$ cat config.mk
export PLATFORM = ihp-sg13g2
export DESIGN_NAME = multicycle_control
export DESIGN_NICKNAME = d
export VERILOG_FILES = /design/src/rtl/multicycle_pkg.sv /design/src/rtl/alu_control.sv /design/src/rtl/multicycle_control.sv
export SDC_FILE = /design/constraint.sdc
export NUM_CORES = 1
export LEC_CHECK = 0
export ABC_AREA = 1
export ABC_CLOCK_PERIOD_IN_PS = 1000
export BUFFER_PORTS_ARGS = -buffer_cell sg13g2_buf_2
export CAP_MARGIN = 20
export CORE_AREA = 20 20 83 86
export DETAILED_ROUTE_END_ITERATION = 8
export DIE_AREA = 0 0 103 106
export GPL_ROUTABILITY_DRIVEN = 0
export MAX_ROUTING_LAYER = Metal4
export PLACE_DENSITY = 0.7
export SYNTH_ARGS = -nofsm -noshare
export SYNTH_HDL_FRONTEND = slang
export SYNTH_SLANG_ARGS = --single-unit
$ cat constraint.sdc
create_clock -name clock -period 1 [get_ports clock]
set_input_delay 0.15 -clock clock [delete_from_list [all_inputs] [get_ports clock]]
set_output_delay 0.15 -clock clock [all_outputs]
set_load 0.05 [all_outputs]
$ cat src/rtl/multicycle_pkg.sv
// +--------------------------------------------------------------------+
// | multicycle_pkg: states, opcodes, ALU codes and datapath selects    |
// | Rev 1.0                                                            |
// +--------------------------------------------------------------------+
`default_nettype none

package multicycle_pkg;

  typedef enum logic [3:0] {
    S_FETCH, S_DECODE, S_EXECUTE, S_ALU_WB,
    S_MEM_ADDR, S_LOAD_MEM, S_LOAD_WB, S_STORE_MEM,
    S_BRANCH_CMP, S_BRANCH_TAKEN, S_LINK, S_JUMP,
    S_LUI, S_AUIPC, S_NEXT_PC, S_TRAP
  } state_t;

  typedef enum logic [1:0] {
    ALU_CLASS_ADD, ALU_CLASS_OP, ALU_CLASS_OP_IMM, ALU_CLASS_BRANCH
  } alu_class_t;

  localparam logic [6:0] OPC_LOAD     = 7'b0000011;
  localparam logic [6:0] OPC_MISC_MEM = 7'b0001111;
  localparam logic [6:0] OPC_OP_IMM   = 7'b0010011;
  localparam logic [6:0] OPC_AUIPC    = 7'b0010111;
  localparam logic [6:0] OPC_STORE    = 7'b0100011;
  localparam logic [6:0] OPC_OP       = 7'b0110011;
  localparam logic [6:0] OPC_LUI      = 7'b0110111;
  localparam logic [6:0] OPC_BRANCH   = 7'b1100011;
  localparam logic [6:0] OPC_JALR     = 7'b1100111;
  localparam logic [6:0] OPC_JAL      = 7'b1101111;

  localparam logic [4:0] ALU_ADD  = 5'd0;
  localparam logic [4:0] ALU_SUB  = 5'd1;
  localparam logic [4:0] ALU_SLL  = 5'd2;
  localparam logic [4:0] ALU_SLT  = 5'd3;
  localparam logic [4:0] ALU_SLTU = 5'd4;
  localparam logic [4:0] ALU_XOR  = 5'd5;
  localparam logic [4:0] ALU_SRL  = 5'd6;
  localparam logic [4:0] ALU_SRA  = 5'd7;
  localparam logic [4:0] ALU_OR   = 5'd8;
  localparam logic [4:0] ALU_AND  = 5'd9;

  localparam logic       OPA_RS1 = 1'b0;
  localparam logic       OPA_PC  = 1'b1;
  localparam logic [1:0] OPB_RS2  = 2'd0;
  localparam logic [1:0] OPB_IMM  = 2'd1;
  localparam logic [1:0] OPB_FOUR = 2'd2;
  localparam logic [1:0] OPB_ZERO = 2'd3;
  localparam logic [2:0] WB_ALU_OUT = 3'd0;
  localparam logic [2:0] WB_DATA    = 3'd1;
  localparam logic [2:0] WB_PC      = 3'd2;
  localparam logic [2:0] WB_IMM     = 3'd3;
  localparam logic       NPC_ALU_RESULT = 1'b0;
  localparam logic       NPC_ALU_OUT    = 1'b1;

  // BEQ/BGE/BGEU take on a zero result, BNE/BLT/BLTU on a non-zero one
  function automatic logic branch_taken(input logic [2:0] funct3, input logic zero);
    return zero ^ (funct3[0] ^ funct3[2]);
  endfunction

endpackage

`default_nettype wire

$ cat src/rtl/alu_control.sv
// +--------------------------------------------------------------------+
// | alu_control: maps (class, funct3, funct7) to an ALU function code  |
// | Rev 1.0                                                            |
// +--------------------------------------------------------------------+
`default_nettype none

module alu_control
  import multicycle_pkg::*;
(
  input  alu_class_t  alu_class,
  input  logic [2:0]  funct3,
  input  logic [6:0]  funct7,
  output logic [4:0]  alu_function
);

  logic unused_funct7;
  assign unused_funct7 = ^{funct7[6], funct7[4:0]};

  always_comb begin
    alu_function = ALU_ADD;
    case (alu_class)
      ALU_CLASS_OP, ALU_CLASS_OP_IMM: begin
        case (funct3)
          3'b000: alu_function = (alu_class == ALU_CLASS_OP && funct7[5]) ? ALU_SUB : ALU_ADD;
          3'b001: alu_function = ALU_SLL;
          3'b010: alu_function = ALU_SLT;
          3'b011: alu_function = ALU_SLTU;
          3'b100: alu_function = ALU_XOR;
          3'b101: alu_function = funct7[5] ? ALU_SRA : ALU_SRL;
          3'b110: alu_function = ALU_OR;
          default: alu_function = ALU_AND;
        endcase
      end
      ALU_CLASS_BRANCH: begin
        case (funct3[2:1])
          2'b00:   alu_function = ALU_SUB;
          2'b10:   alu_function = ALU_SLT;
          2'b11:   alu_function = ALU_SLTU;
          default: alu_function = ALU_ADD;
        endcase
      end
      default: alu_function = ALU_ADD;
    endcase
  end

endmodule

`default_nettype wire

$ cat src/rtl/multicycle_control.sv
// +--------------------------------------------------------------------+
// | multicycle_control: Moore FSM sequencing the multicycle RV32I path |
// | Rev 1.0                                                            |
// +--------------------------------------------------------------------+
`default_nettype none

module multicycle_control
  import multicycle_pkg::*;
(
  input  logic       clock,
  input  logic       reset,
  input  logic [6:0] inst_opcode,
  input  logic [2:0] inst_funct3,
  input  logic [6:0] inst_funct7,
  input  logic       alu_result_equal_zero,
  output logic [4:0] alu_function,
  output logic       alu_operand_a_select,
  output logic [1:0] alu_operand_b_select,
  output logic       next_pc_select,
  output logic       pc_write_enable,
  output logic       alu_out_write_enable,
  output logic       inst_write_enable,
  output logic       data_write_enable,
  output logic       regfile_write_enable,
  output logic [2:0] reg_writeback_select,
  output logic       inst_or_data,
  output logic       mem_read_enable,
  output logic       mem_write_enable,
  output logic       illegal_inst
);

  state_t     state_q, state_d;
  alu_class_t alu_class;
  logic       do_pc_plus_4;

  alu_control u_alu_control (
    .alu_class    (alu_class),
    .funct3       (inst_funct3),
    .funct7       (inst_funct7),
    .alu_function (alu_function)
  );

  always_ff @(posedge clock or posedge reset) begin
    if (reset) state_q <= S_FETCH;
    else       state_q <= state_d;
  end

  always_comb begin
    state_d = state_q;
    case (state_q)
      S_FETCH: state_d = S_DECODE;
      S_DECODE: begin
        case (inst_opcode)
          OPC_OP, OPC_OP_IMM:  state_d = S_EXECUTE;
          OPC_LOAD, OPC_STORE: state_d = S_MEM_ADDR;
          OPC_BRANCH:          state_d = S_BRANCH_CMP;
          OPC_JAL, OPC_JALR:   state_d = S_LINK;
          OPC_LUI:             state_d = S_LUI;
          OPC_AUIPC:           state_d = S_AUIPC;
          OPC_MISC_MEM:        state_d = S_NEXT_PC;
          default:             state_d = S_TRAP;
        endcase
      end
      S_EXECUTE, S_AUIPC: state_d = S_ALU_WB;
      S_MEM_ADDR: state_d = (inst_opcode == OPC_LOAD) ? S_LOAD_MEM : S_STORE_MEM;
      S_LOAD_MEM: state_d = S_LOAD_WB;
      S_BRANCH_CMP: begin
        if (inst_funct3[2:1] == 2'b01)
          state_d = S_TRAP;
        else if (branch_taken(inst_funct3, alu_result_equal_zero))
          state_d = S_BRANCH_TAKEN;
        else
          state_d = S_NEXT_PC;
      end
      S_LINK: state_d = S_JUMP;
      S_TRAP: state_d = S_TRAP;
      default: state_d = S_FETCH;
    endcase
  end

  always_comb begin
    alu_class            = ALU_CLASS_ADD;
    alu_operand_a_select = OPA_RS1;
    alu_operand_b_select = OPB_RS2;
    next_pc_select       = NPC_ALU_RESULT;
    reg_writeback_select = WB_ALU_OUT;
    inst_or_data         = 1'b0;
    pc_write_enable      = 1'b0;
    alu_out_write_enable = 1'b0;
    inst_write_enable    = 1'b0;
    data_write_enable    = 1'b0;
    regfile_write_enable = 1'b0;
    mem_read_enable      = 1'b0;
    mem_write_enable     = 1'b0;
    illegal_inst         = 1'b0;
    do_pc_plus_4         = 1'b0;
    case (state_q)
      S_FETCH: begin
        mem_read_enable   = 1'b1;
        inst_write_enable = 1'b1;
      end
      S_EXECUTE: begin
        alu_class            = (inst_opcode == OPC_OP) ? ALU_CLASS_OP : ALU_CLASS_OP_IMM;
        alu_operand_b_select = (inst_opcode == OPC_OP) ? OPB_RS2 : OPB_IMM;
        alu_out_write_enable = 1'b1;
      end
      S_ALU_WB, S_LOAD_WB: begin
        regfile_write_enable = 1'b1;
        reg_writeback_select = (state_q == S_LOAD_WB) ? WB_DATA : WB_ALU_OUT;
        do_pc_plus_4         = 1'b1;
      end
      S_MEM_ADDR: begin
        alu_operand_b_select = OPB_IMM;
        alu_out_write_enable = 1'b1;
      end
      S_LOAD_MEM: begin
        inst_or_data      = 1'b1;
        mem_read_enable   = 1'b1;
        data_write_enable = 1'b1;
      end
      S_STORE_MEM: begin
        inst_or_data     = 1'b1;
        mem_write_enable = 1'b1;
        do_pc_plus_4     = 1'b1;
      end
      S_BRANCH_CMP: alu_class = ALU_CLASS_BRANCH;
      S_BRANCH_TAKEN, S_AUIPC: begin
        alu_operand_a_select = OPA_PC;
        alu_operand_b_select = OPB_IMM;
        pc_write_enable      = (state_q == S_BRANCH_TAKEN);
        alu_out_write_enable = (state_q == S_AUIPC);
      end
      S_LINK: begin
        alu_operand_a_select = OPA_PC;
        alu_operand_b_select = OPB_FOUR;
        alu_out_write_enable = 1'b1;
      end
      // alu_out already holds the link address; the ALU computes the target
      S_JUMP: begin
        alu_operand_a_select = (inst_opcode == OPC_JAL) ? OPA_PC : OPA_RS1;
        alu_operand_b_select = OPB_IMM;
        regfile_write_enable = 1'b1;
        pc_write_enable      = 1'b1;
      end
      S_LUI: begin
        regfile_write_enable = 1'b1;
        reg_writeback_select = WB_IMM;
        do_pc_plus_4         = 1'b1;
      end
      S_NEXT_PC: do_pc_plus_4 = 1'b1;
      S_TRAP:    illegal_inst = 1'b1;
      default: ;
    endcase
    if (do_pc_plus_4) begin
      alu_operand_a_select = OPA_PC;
      alu_operand_b_select = OPB_FOUR;
      pc_write_enable      = 1'b1;
    end
    if (reset) begin
      pc_write_enable      = 1'b0;
      alu_out_write_enable = 1'b0;
      inst_write_enable    = 1'b0;
      data_write_enable    = 1'b0;
      regfile_write_enable = 1'b0;
      mem_read_enable      = 1'b0;
      mem_write_enable     = 1'b0;
    end
  end

endmodule

`default_nettype wire

==> impl_metrics.ini, run 1 <==
[floorplanning]
die_h_um = 106
rows = 16
die-area_sq_um = 10900
die_x_um = 103
core_sq_um = 3770
initial_utilization_pct = 34.1
n_tap_cell = 0
ios = 41

[synthesis]
netlist_area_sq_um = 1290
synthTopCellsByArea = dfrbpq_1, nand2_1, nor2_1, inv_1, o21ai_1
seq_area_frac_synth_pct = 15.2
ys_warn_count = 1
synth_cells = 137
ys_types = 21
yosysTopAreaCellShare_pct = 15.2
ys_ff_latch = 4
syn_avg_cell_area_sq_um = 9.40
yosysTopAreaCell = dfrbpq_1

[clock_network]
cts_sinks = 4
cts_tree = built
clock_latency_ns = 0.14
h-tree-depth = 1
clk_pin_slew_ns = 0.04
cts_buffer_depth = 2
clock_tree.root_cell = buf_2
cts_buffers = 3

[setup_path]
startpoint = state_q[0]
crit_path_end_kind = primary output
crit_path_max_incr_delay_ns = 0.20
path_cells = buf_2 > nor2b_2 > nand2_2 > o21ai_1 > nor2_2 > buf_1 > a21oi_2 > buf_8
crit_fanout = 4
reg2reg_slack_ns = 0
r2r_end = state_q[0]
slowest_stage = dfrbpq_2
critPathArrivalTime_ns = 1.05
worstPathRequired_ns = 0.85
crit_path_start_kind = flop
worstReg2RegStart = state_q[0]
reg2regPathDepth = 9
crit_path_end = alu_out_write_enable
path_class = reg -> out

[final_layout]
drive_gt1_share_pct = 47.3
nNetsFinal = 224
n_antenna_cell = 0
top_register = state_q
synthToLayoutAreaGrowth_pct = 66.6
design_area_sq_um = 2150
fill_cells = 231
largest_reg_flops = 4
final_cell_mix = buf_2, buf_1, nand2_1, nor2_2, nor2_1
reg_top3 = state_q (4)

[timing]
tightestPinTransition_ns = 0.165
fin_crit_ns = 1.20
drv_slew = 0
period_share_pct = 120
whs_ns = 0.298
setup-violations-final = 11
fin_ws_ns = -0.204
drv_fanout = 0
clock_skew_ns = 0.00764
hold_viol = 0
relSlewSlack_pct = 93.4
rsz0062_at_grt = true
max_freq_mhz = 831

[drt]
vias_per_cell = 5.09
vias = 1034
wirelength_um = 3760
drt_iter0_drc = 65
ant_nets = 0
drc = 0
routedWlPerCell_um = 18.5
first_pass_iters = 4

[worst_hold_path]
hold_path.class = in -> reg
min_from = inst_opcode[6]

[power_and_ir_drop]
clock_power_share_pct = 4.7
p_switching_mw = 1.21
seqPwrFrac_pct = 16.9
power_frac_comb_pct = 78.4
switching_share_pct = 49.7
power.density_nw_per_um2 = 1130
max-vdd-ir-drop_mv = 12.2
p_leak_nw = 118
p_int_mw = 1.22

[place]
io_buffers = 31
dpl_cell_area_sq_um = 1810
hpwl_um = 3160

[global_route]
grt_max_degree = 8
grt-busiest-layer = Metal2
antenna_found_initial = 0
use_metal4_pct = 0
grt_overflow = 0
grt_pass1_vias = 1062
use_metal3_pct = 7.14
grt_usage_pct = 6.74
metal2_usage_pct = 12.9
grt_pass1_wl_um = 6010

[outcome]
violations = negative setup slack
status = finished with violations

[flow_run]
cap_violations = 0
[worst min path at each step]
stage | cells past startpoint | endpoint
floorplan | 2 | state_q[3]
global placement | 3 | state_q[3]
detailed placement | 3 | state_q[3]
CTS | 3 | state_q[3]
global route | 3 | state_q[3]
finish | 3 | state_q[3]
[per-stage QoR]
| step | util (%) | setup TNS [ns] | cells | worst slack [ns] | power, mW |
|---|---|---|---|---|---|
| floorplan | - | -0.125 | 139 | -0.0613 | 1.38 |
| global placement | 48.0 | -0.00103 | 195 | -0.00103 | 1.86 |
| detailed placement | 48.0 | -0.0258 | 195 | -0.0258 | 1.89 |
| CTS | 52.8 | -1.08 | 201 | -0.155 | 2.21 |
| global route | 56.9 | -2.01 | 203 | -0.264 | 2.58 |
| finish | 56.9 | -1.04 | 203 | -0.204 | 2.44 |
[cell families (layout without fill, tap and decap cells)]
| logic type | after synthesis | count (layout) | synth area share (%) |
|---|---|---|---|
| buffers and inverters | 29 | 93 | 13.8 |
| AO/OA/AOI/OAI | 20 | 20 | 14.5 |
| AND/OR/NAND/NOR | 82 | 82 | 54.8 |
| flip-flops | 4 | 4 | 15.2 |
| XOR/XNOR | 1 | 1 | 1.13 |
| other | 1 | 3 | 0.563 |
[power by group through the flow]
| stage | combinational [mW] | sequential [mW] | clock (mW) |
|---|---|---|---|
| 2_1_floorplan | 0.981 | 0.403 | 0 |
| 3_3_place_gp | 1.45 | 0.407 | 0 |
| 3_5_place_dp | 1.48 | 0.410 | 0 |
| 4_1_cts | 1.69 | 0.405 | 0.116 |
| 5_1_grt | 2.04 | 0.419 | 0.124 |
| 6_report | 1.91 | 0.412 | 0.114 |
[cells in the mapped netlist]
library cell	n
buf_1	3
nor2_2	7
o21ai_1	11
nor3_2	2
nand2_1	26
tielo	1
nor2b_1	3
nand3_1	6
inv_1	20
dfrbpq_1	4
a221oi_1	1
nor2_1	25
nor2b_2	1
a21oi_1	8
nand2_2	6
inv_2	5
nor3_1	1
inv_4	1
nand3b_1	2
nand4_1	3
xor2_1	1
[worst max-delay path: cells and delay by family, from the launching register on]
kind	cells	cell delay, ns
flip-flops	1	0.20
buffers and inverters	3	0.26
AND/OR/NAND/NOR	3	0.27
AO/OA/AOI/OAI	2	0.17
[layout make-up]
class | instances | area (sq um) | area share [%]
multi-input combinational | 103 | 998 | 46.5
sequential | 4 | 203 | 9.47
tie | 3 | 21.8 | 1.01
inverter | 26 | 172 | 8.03
clock buffer | 4 | 34.5 | 1.61
timing repair buffer | 63 | 717 | 33.4
[per-layer routing]
metal	routed length [um]	vias to the layer above
Metal5	0	-
Metal4	85	0
Metal3	1540	22
Metal2	2130	456
Metal1	-	556
[what timing repair did]
action | in CTS | in global routing
hold buffers | 0 | 0
setup endpoints to repair | 15 | 18
resized for setup | 25 | 30
setup buffers | 3 | 3
pin swaps | 5 | 10
Power figures use the tool's default switching activity.
==> inputs of run 2 (changes only) <==
--- a/config.mk
+++ b/config.mk
@@ -9,12 +9,13 @@
 export ABC_CLOCK_PERIOD_IN_PS = 1000
 export BUFFER_PORTS_ARGS = -buffer_cell sg13g2_buf_2
 export CAP_MARGIN = 20
-export CORE_AREA = 20 20 83 86
+export CORE_MARGIN = 20
+export CORE_UTILIZATION = 23
 export DETAILED_ROUTE_END_ITERATION = 8
-export DIE_AREA = 0 0 103 106
 export GPL_ROUTABILITY_DRIVEN = 0
 export MAX_ROUTING_LAYER = Metal4
-export PLACE_DENSITY = 0.7
+export PLACE_DENSITY = 0.56
+export SETUP_SLACK_MARGIN = 0.4
 export SYNTH_ARGS = -nofsm -noshare
 export SYNTH_HDL_FRONTEND = slang
 export SYNTH_SLANG_ARGS = --single-unit
==> run 2 against run 1 <==
Net effect:
- global-route usage down 1.0 points
- die area up 21%
- setup slack better by 0.054 ns
- final cell count up 7.9%
- combinational power up 7%
- largest cell class unchanged
- the flow still finishes with violations (negative setup slack)
- via count up 2.4%
==> impl_metrics.ini, run 2 (synthesis results as in run 1) <==
[clock_network]
cts_buffer_depth = 2
cts_hold_buf = 0
clk_pin_slew_ns = 0.03
cts_tree = built
cts_buffers = 3
clock_latency_ns = 0.15
cts_sinks = 4
clock_tree.root_cell = buf_4
h-tree-depth = 1

[drt]
vias = 1059
routedWlPerCell_um = 17.1
ant_nets = 0
drt_iter0_drc = 21
vias_per_cell = 4.84
first_pass_iters = 5
drc = 0
wirelength_um = 3740

[setup_path]
worstReg2RegStart = state_q[1]
crit_path_end_kind = primary output
startpoint = state_q[1]
crit_path_end = alu_out_write_enable
worstPathRequired_ns = 0.85
path_class = reg -> out
crit_path_start_kind = flop
r2r_end = state_q[0]
reg2regPathDepth = 10
critPathArrivalTime_ns = 1.00
reg2reg_slack_ns = 0
crit_fanout = 4

[timing]
clock_skew_ns = 0.000405
rsz0062_at_grt = true
relSlewSlack_pct = 91.3
setup-violations-final = 16
setup-tns-final_ns = -1.34
max_freq_mhz = 869
hold_viol = 0
whs_ns = 0.318
drv_slew = 0
tightestPinTransition_ns = 0.219
fin_ws_ns = -0.150
fin_crit_ns = 1.15
drv_fanout = 0
period_share_pct = 115

[final_layout]
final_common_cell = buf_1
n_antenna_cell = 0
largest_reg_flops = 4
top_register = state_q
final_cell_mix = buf_1, buf_2, nor2_2, nand2_1
reg_top3 = state_q (4)
nNetsFinal = 241
synthToLayoutAreaGrowth_pct = 86.3
instances_no_fill = 219
drive_gt1_share_pct = 50.7

[floorplanning]
rows = 19
n_tap_cell = 0
core_sq_um = 5340
die_h_um = 115
initial_utilization_pct = 24.1
ios = 41
die_x_um = 115
die-area_sq_um = 13200

[global_route]
grt_max_degree = 8
grt_pass1_wl_um = 6080
grt_pass1_vias = 1097
antenna_found_initial = 0
grt_usage_pct = 5.70
grt_overflow = 0

[place]
dp.cells = 201
hpwl_um = 3020
place_ws_ns = -0.0246
io_buffers = 31

[outcome]
violations = negative setup slack
status = finished with violations

[power_and_ir_drop]
power_frac_comb_pct = 78.6
switching_share_pct = 47.7
p_switching_mw = 1.25
p_int_mw = 1.37
power.density_nw_per_um2 = 1090
p_leak_nw = 200
max-vdd-ir-drop_mv = 7.08
seqPwrFrac_pct = 15.7
clock_power_share_pct = 5.7

[worst_hold_path]
hold_path.class = in -> reg

[flow_run]
cap_violations = 0
## run 2: cell types whose count changed in the layout (fill, tap and decap cells not counted), sizes merged
cell	previous run	this run
buf	67	83
## run 2: what timing repair did
item / CTS / global route
setup buffers: 10 / 5
endpoints found under the setup margin: 22 / 22
pin swaps: 15 / 12
gates resized for setup: 51 / 12
endpoints found under the hold margin: 0 / 0
## run 2: how the worst min path moves through the flow
| stage | from | to | slack (ns) | cells after the start |
|---|---|---|---|---|
| 2_1_floorplan | inst_opcode[6] | state_q[3] | 0.32 | 2 |
| 3_3_place_gp | state_q[1] | state_q[3] | 0.46 | 5 |
| 3_5_place_dp | state_q[1] | state_q[3] | 0.46 | 5 |
| 4_1_cts | inst_opcode[5] | state_q[0] | 0.31 | 6 |
| 5_1_grt | inst_opcode[5] | state_q[0] | 0.34 | 6 |
| 6_report | inst_opcode[5] | state_q[0] | 0.32 | 6 |
## run 2: power groups by stage
stage               clock (mW)  sequential, mW  combinational (mW)
finish                   0.149           0.411                2.05
floorplan                    0           0.408                1.02
detailed placement           0           0.415                1.51
global route             0.164           0.417                2.21
global placement             0           0.416                1.51
CTS                      0.152           0.409                1.93
## run 2: cell type report
class | instances | area (sq um)
fill | 361 | 2940
multi-input combinational | 103 | 1030
timing repair buffer | 80 | 929
sequential | 4 | 203
inverter | 26 | 176
clock buffer | 3 | 43.5
tie | 3 | 21.8
## run 2: routing by layer
layer	global-route usage (%)	vias to the layer above	routed length, um	share of wire (%)
Metal1	-	589	-	-
Metal2	10.5	455	2070	55
Metal3	6.37	15	1640	44
Metal4	0.0373	0	42	1.1
Metal5	-	-	0	0
## run 2: stage by stage
step	cell area, sq um	utilization, %	total power [mW]
final	2400	44.9	2.61
after global routing	2400	44.9	2.79
after global placement	1900	35.6	1.93
after CTS	2300	43.0	2.49
after floorplan	1390	-	1.43
after detailed placement	1900	35.6	1.92
## run 2: critical path: stages (launching register included)
cell      delay (ns)
dfrbpq_2        0.19
buf_2           0.08
nor2_2          0.07
inv_2           0.05
o21ai_1         0.13
nor2_2          0.07
buf_1           0.08
a21oi_2         0.07
buf_8           0.10
==> inputs of run 3 (changes only) <==
--- a/config.mk
+++ b/config.mk
@@ -7,15 +7,14 @@
 export LEC_CHECK = 0
 export ABC_AREA = 1
 export ABC_CLOCK_PERIOD_IN_PS = 1000
-export BUFFER_PORTS_ARGS = -buffer_cell sg13g2_buf_2
 export CAP_MARGIN = 20
 export CORE_MARGIN = 20
 export CORE_UTILIZATION = 23
 export DETAILED_ROUTE_END_ITERATION = 8
+export DONT_BUFFER_PORTS = 1
 export GPL_ROUTABILITY_DRIVEN = 0
 export MAX_ROUTING_LAYER = Metal4
-export PLACE_DENSITY = 0.56
-export SETUP_SLACK_MARGIN = 0.4
+export PLACE_DENSITY = 0.47
 export SYNTH_ARGS = -nofsm -noshare
 export SYNTH_HDL_FRONTEND = slang
 export SYNTH_SLANG_ARGS = --single-unit
==> run 3 against run 2 <==
Net effect:
- the flow still finishes with violations (negative setup slack)
- clock skew grew 0.0012 ns
- clock power up 12%
- core utilization fell by 5.6 points
- wire length increased by 2.8%
- sequential share of layout area up 1.2 points
- worst hold slack got worse by 0.13 ns
- via count decreased by 7.0%
- sequential power up 2%
- count of clock-buffer cells in the layout increased by 1
- register-to-register slack got worse by 0.11 ns
- critical path type unchanged
- largest power group unchanged
==> impl_metrics.ini, run 3 (synthesis results as in run 1) <==
[outcome]
status = finished with violations
violations = negative setup slack

[setup_path]
r2r_end = state_q[0]
worstPathRequired_ns = 0.85
worstReg2RegStart = state_q[1]
reg2regPathDepth = 10
critPathArrivalTime_ns = 1.00
reg2reg_slack_ns = -0.11
crit_path_start_kind = flop
path_class = reg -> out
crit_fanout = 6
crit_path_end_kind = primary output

[floorplanning]
die_x_um = 115
n_tap_cell = 0
die-area_sq_um = 13200
rows = 19
initial_utilization_pct = 24.1
die_h_um = 115
ios = 41
core_sq_um = 5340

[drt]
drc = 0
vias = 985
wl_metal3_um = 1540
wl_metal2_um = 2220
routedWlPerCell_um = 20.0
vias_per_cell = 5.13
wirelength_um = 3850
ant_nets = 0
route.metal4.wl_um = 87
drt_iter0_drc = 37
first_pass_iters = 4

[clock_network]
cts_tree = built
cts_buffer_depth = 2
clock_latency_ns = 0.16
cts_hold_buf = 0
cts_sinks = 4
clock_tree.root_cell = buf_4
clk_pin_slew_ns = 0.03
h-tree-depth = 1
cts_buffers = 3

[final_layout]
final_cell_mix = buf_1, nand2_1, nor2_2, buf_8
drive_gt1_share_pct = 43.2
top_register = state_q
synthToLayoutAreaGrowth_pct = 63.2
nNetsFinal = 213
multi_input_area_sq_um = 994
largest_reg_flops = 4
seq_area_sq_um = 203
final_common_cell = buf_1
design_area_sq_um = 2100
reg_top3 = state_q (4)
fill_cells = 374
n_antenna_cell = 0

[timing]
max_freq_mhz = 872
clock_skew_ns = 0.00164
hold_viol = 0
drv_slew = 0
rsz0062_at_grt = true
relSlewSlack_pct = 89.3
drv_fanout = 0
fin_ws_ns = -0.147
period_share_pct = 115
fin_crit_ns = 1.15
setup-tns-final_ns = -1.44
setup-violations-final = 17
whs_ns = 0.185
tightestPinTransition_ns = 0.268

[worst_hold_path]
min_from = inst_opcode[6]
min_to = state_q[3]
hold_path.class = in -> reg
hold-path-cell-count = 2

[power_and_ir_drop]
p_leak_nw = 215
max-vdd-ir-drop_mv = 11.8
power_mw = 2.57
power.density_nw_per_um2 = 1220

[global_route]
grt_usage_pct = 5.74
grt_overflow = 0
antenna_found_initial = 0
grt_max_degree = 8
grt_pass1_vias = 1020
grt_pass1_wl_um = 6060

[place]
place_ws_ns = -0.00101
hpwl_um = 3130
io_buffers = 0
dpl_cell_area_sq_um = 1720

[flow_run]
cap_violations = 0
## run 3: changes by cell type in the layout (fill, tap and decap cells not counted), moves of 3 or more
cell     change
nor2_1       +3
nand2_2      -5
inv_2        -4
nor2_2       -3
buf_1       -10
buf_2       -15
nand2_1      +5
## run 3: critical path: stages (launching register included)
cell and delay (ns):
dfrbpq_2 0.23, buf_2 0.10, nor2_2 0.03, inv_2 0.04, nor2_2 0.06, buf_2 0.08, nor2b_1 0.06, nand3b_1 0.12
buf_8 0.12
## run 3: worst max-delay path by stage
stage                     slack, ns  cells after the start                 endpoint       start
after floorplan               -0.06                      5     alu_operand_a_select  state_q[1]
after global placement         0.01                      7          pc_write_enable  state_q[2]
after detailed placement     -0.001                      7     alu_operand_a_select  state_q[0]
after CTS                     -0.14                      5     alu_operand_a_select  state_q[1]
after global routing          -0.22                      8          pc_write_enable  state_q[3]
final                         -0.15                      8  alu_operand_b_select[0]  state_q[3]
## run 3: area by class of cell
type	instances	share of cell area, %
Clock buffer	4	2.42
Sequential cell	4	9.66
Inverter	26	8.54
Multi-Input combinational cell	103	47.3
Timing Repair Buffer	52	31.1
Tie cell	3	1.04
## run 3: repair_timing
item                                    CTS  global route
setup buffers                            18             6
endpoints found under the setup margin   15            20
pin swaps                                15            10
resized for setup                        33            14
## run 3: where the power goes
part / total [mW] / switching (mW) / internal [mW]
Clock: 0.167 / 0.0468 / 0.120
Sequential: 0.418 / 0.0708 / 0.347
Combinational: 1.99 / 1.11 / 0.878
## run 3: per-layer routing
metal   vias up  GRT usage [%]  part of all wire [%]
Metal5        -              -                     0
Metal4        0          0.261                   2.3
Metal3       21           6.14                    40
Metal2      431           10.7                    58
Metal1      533              -                     -
## run 3: metrics by stage
stage,utilization (%),cells
finish,39.4,192
global route,39.4,192
CTS,38.2,190
detailed placement,32.3,169
global placement,32.3,169
floorplan,-,139
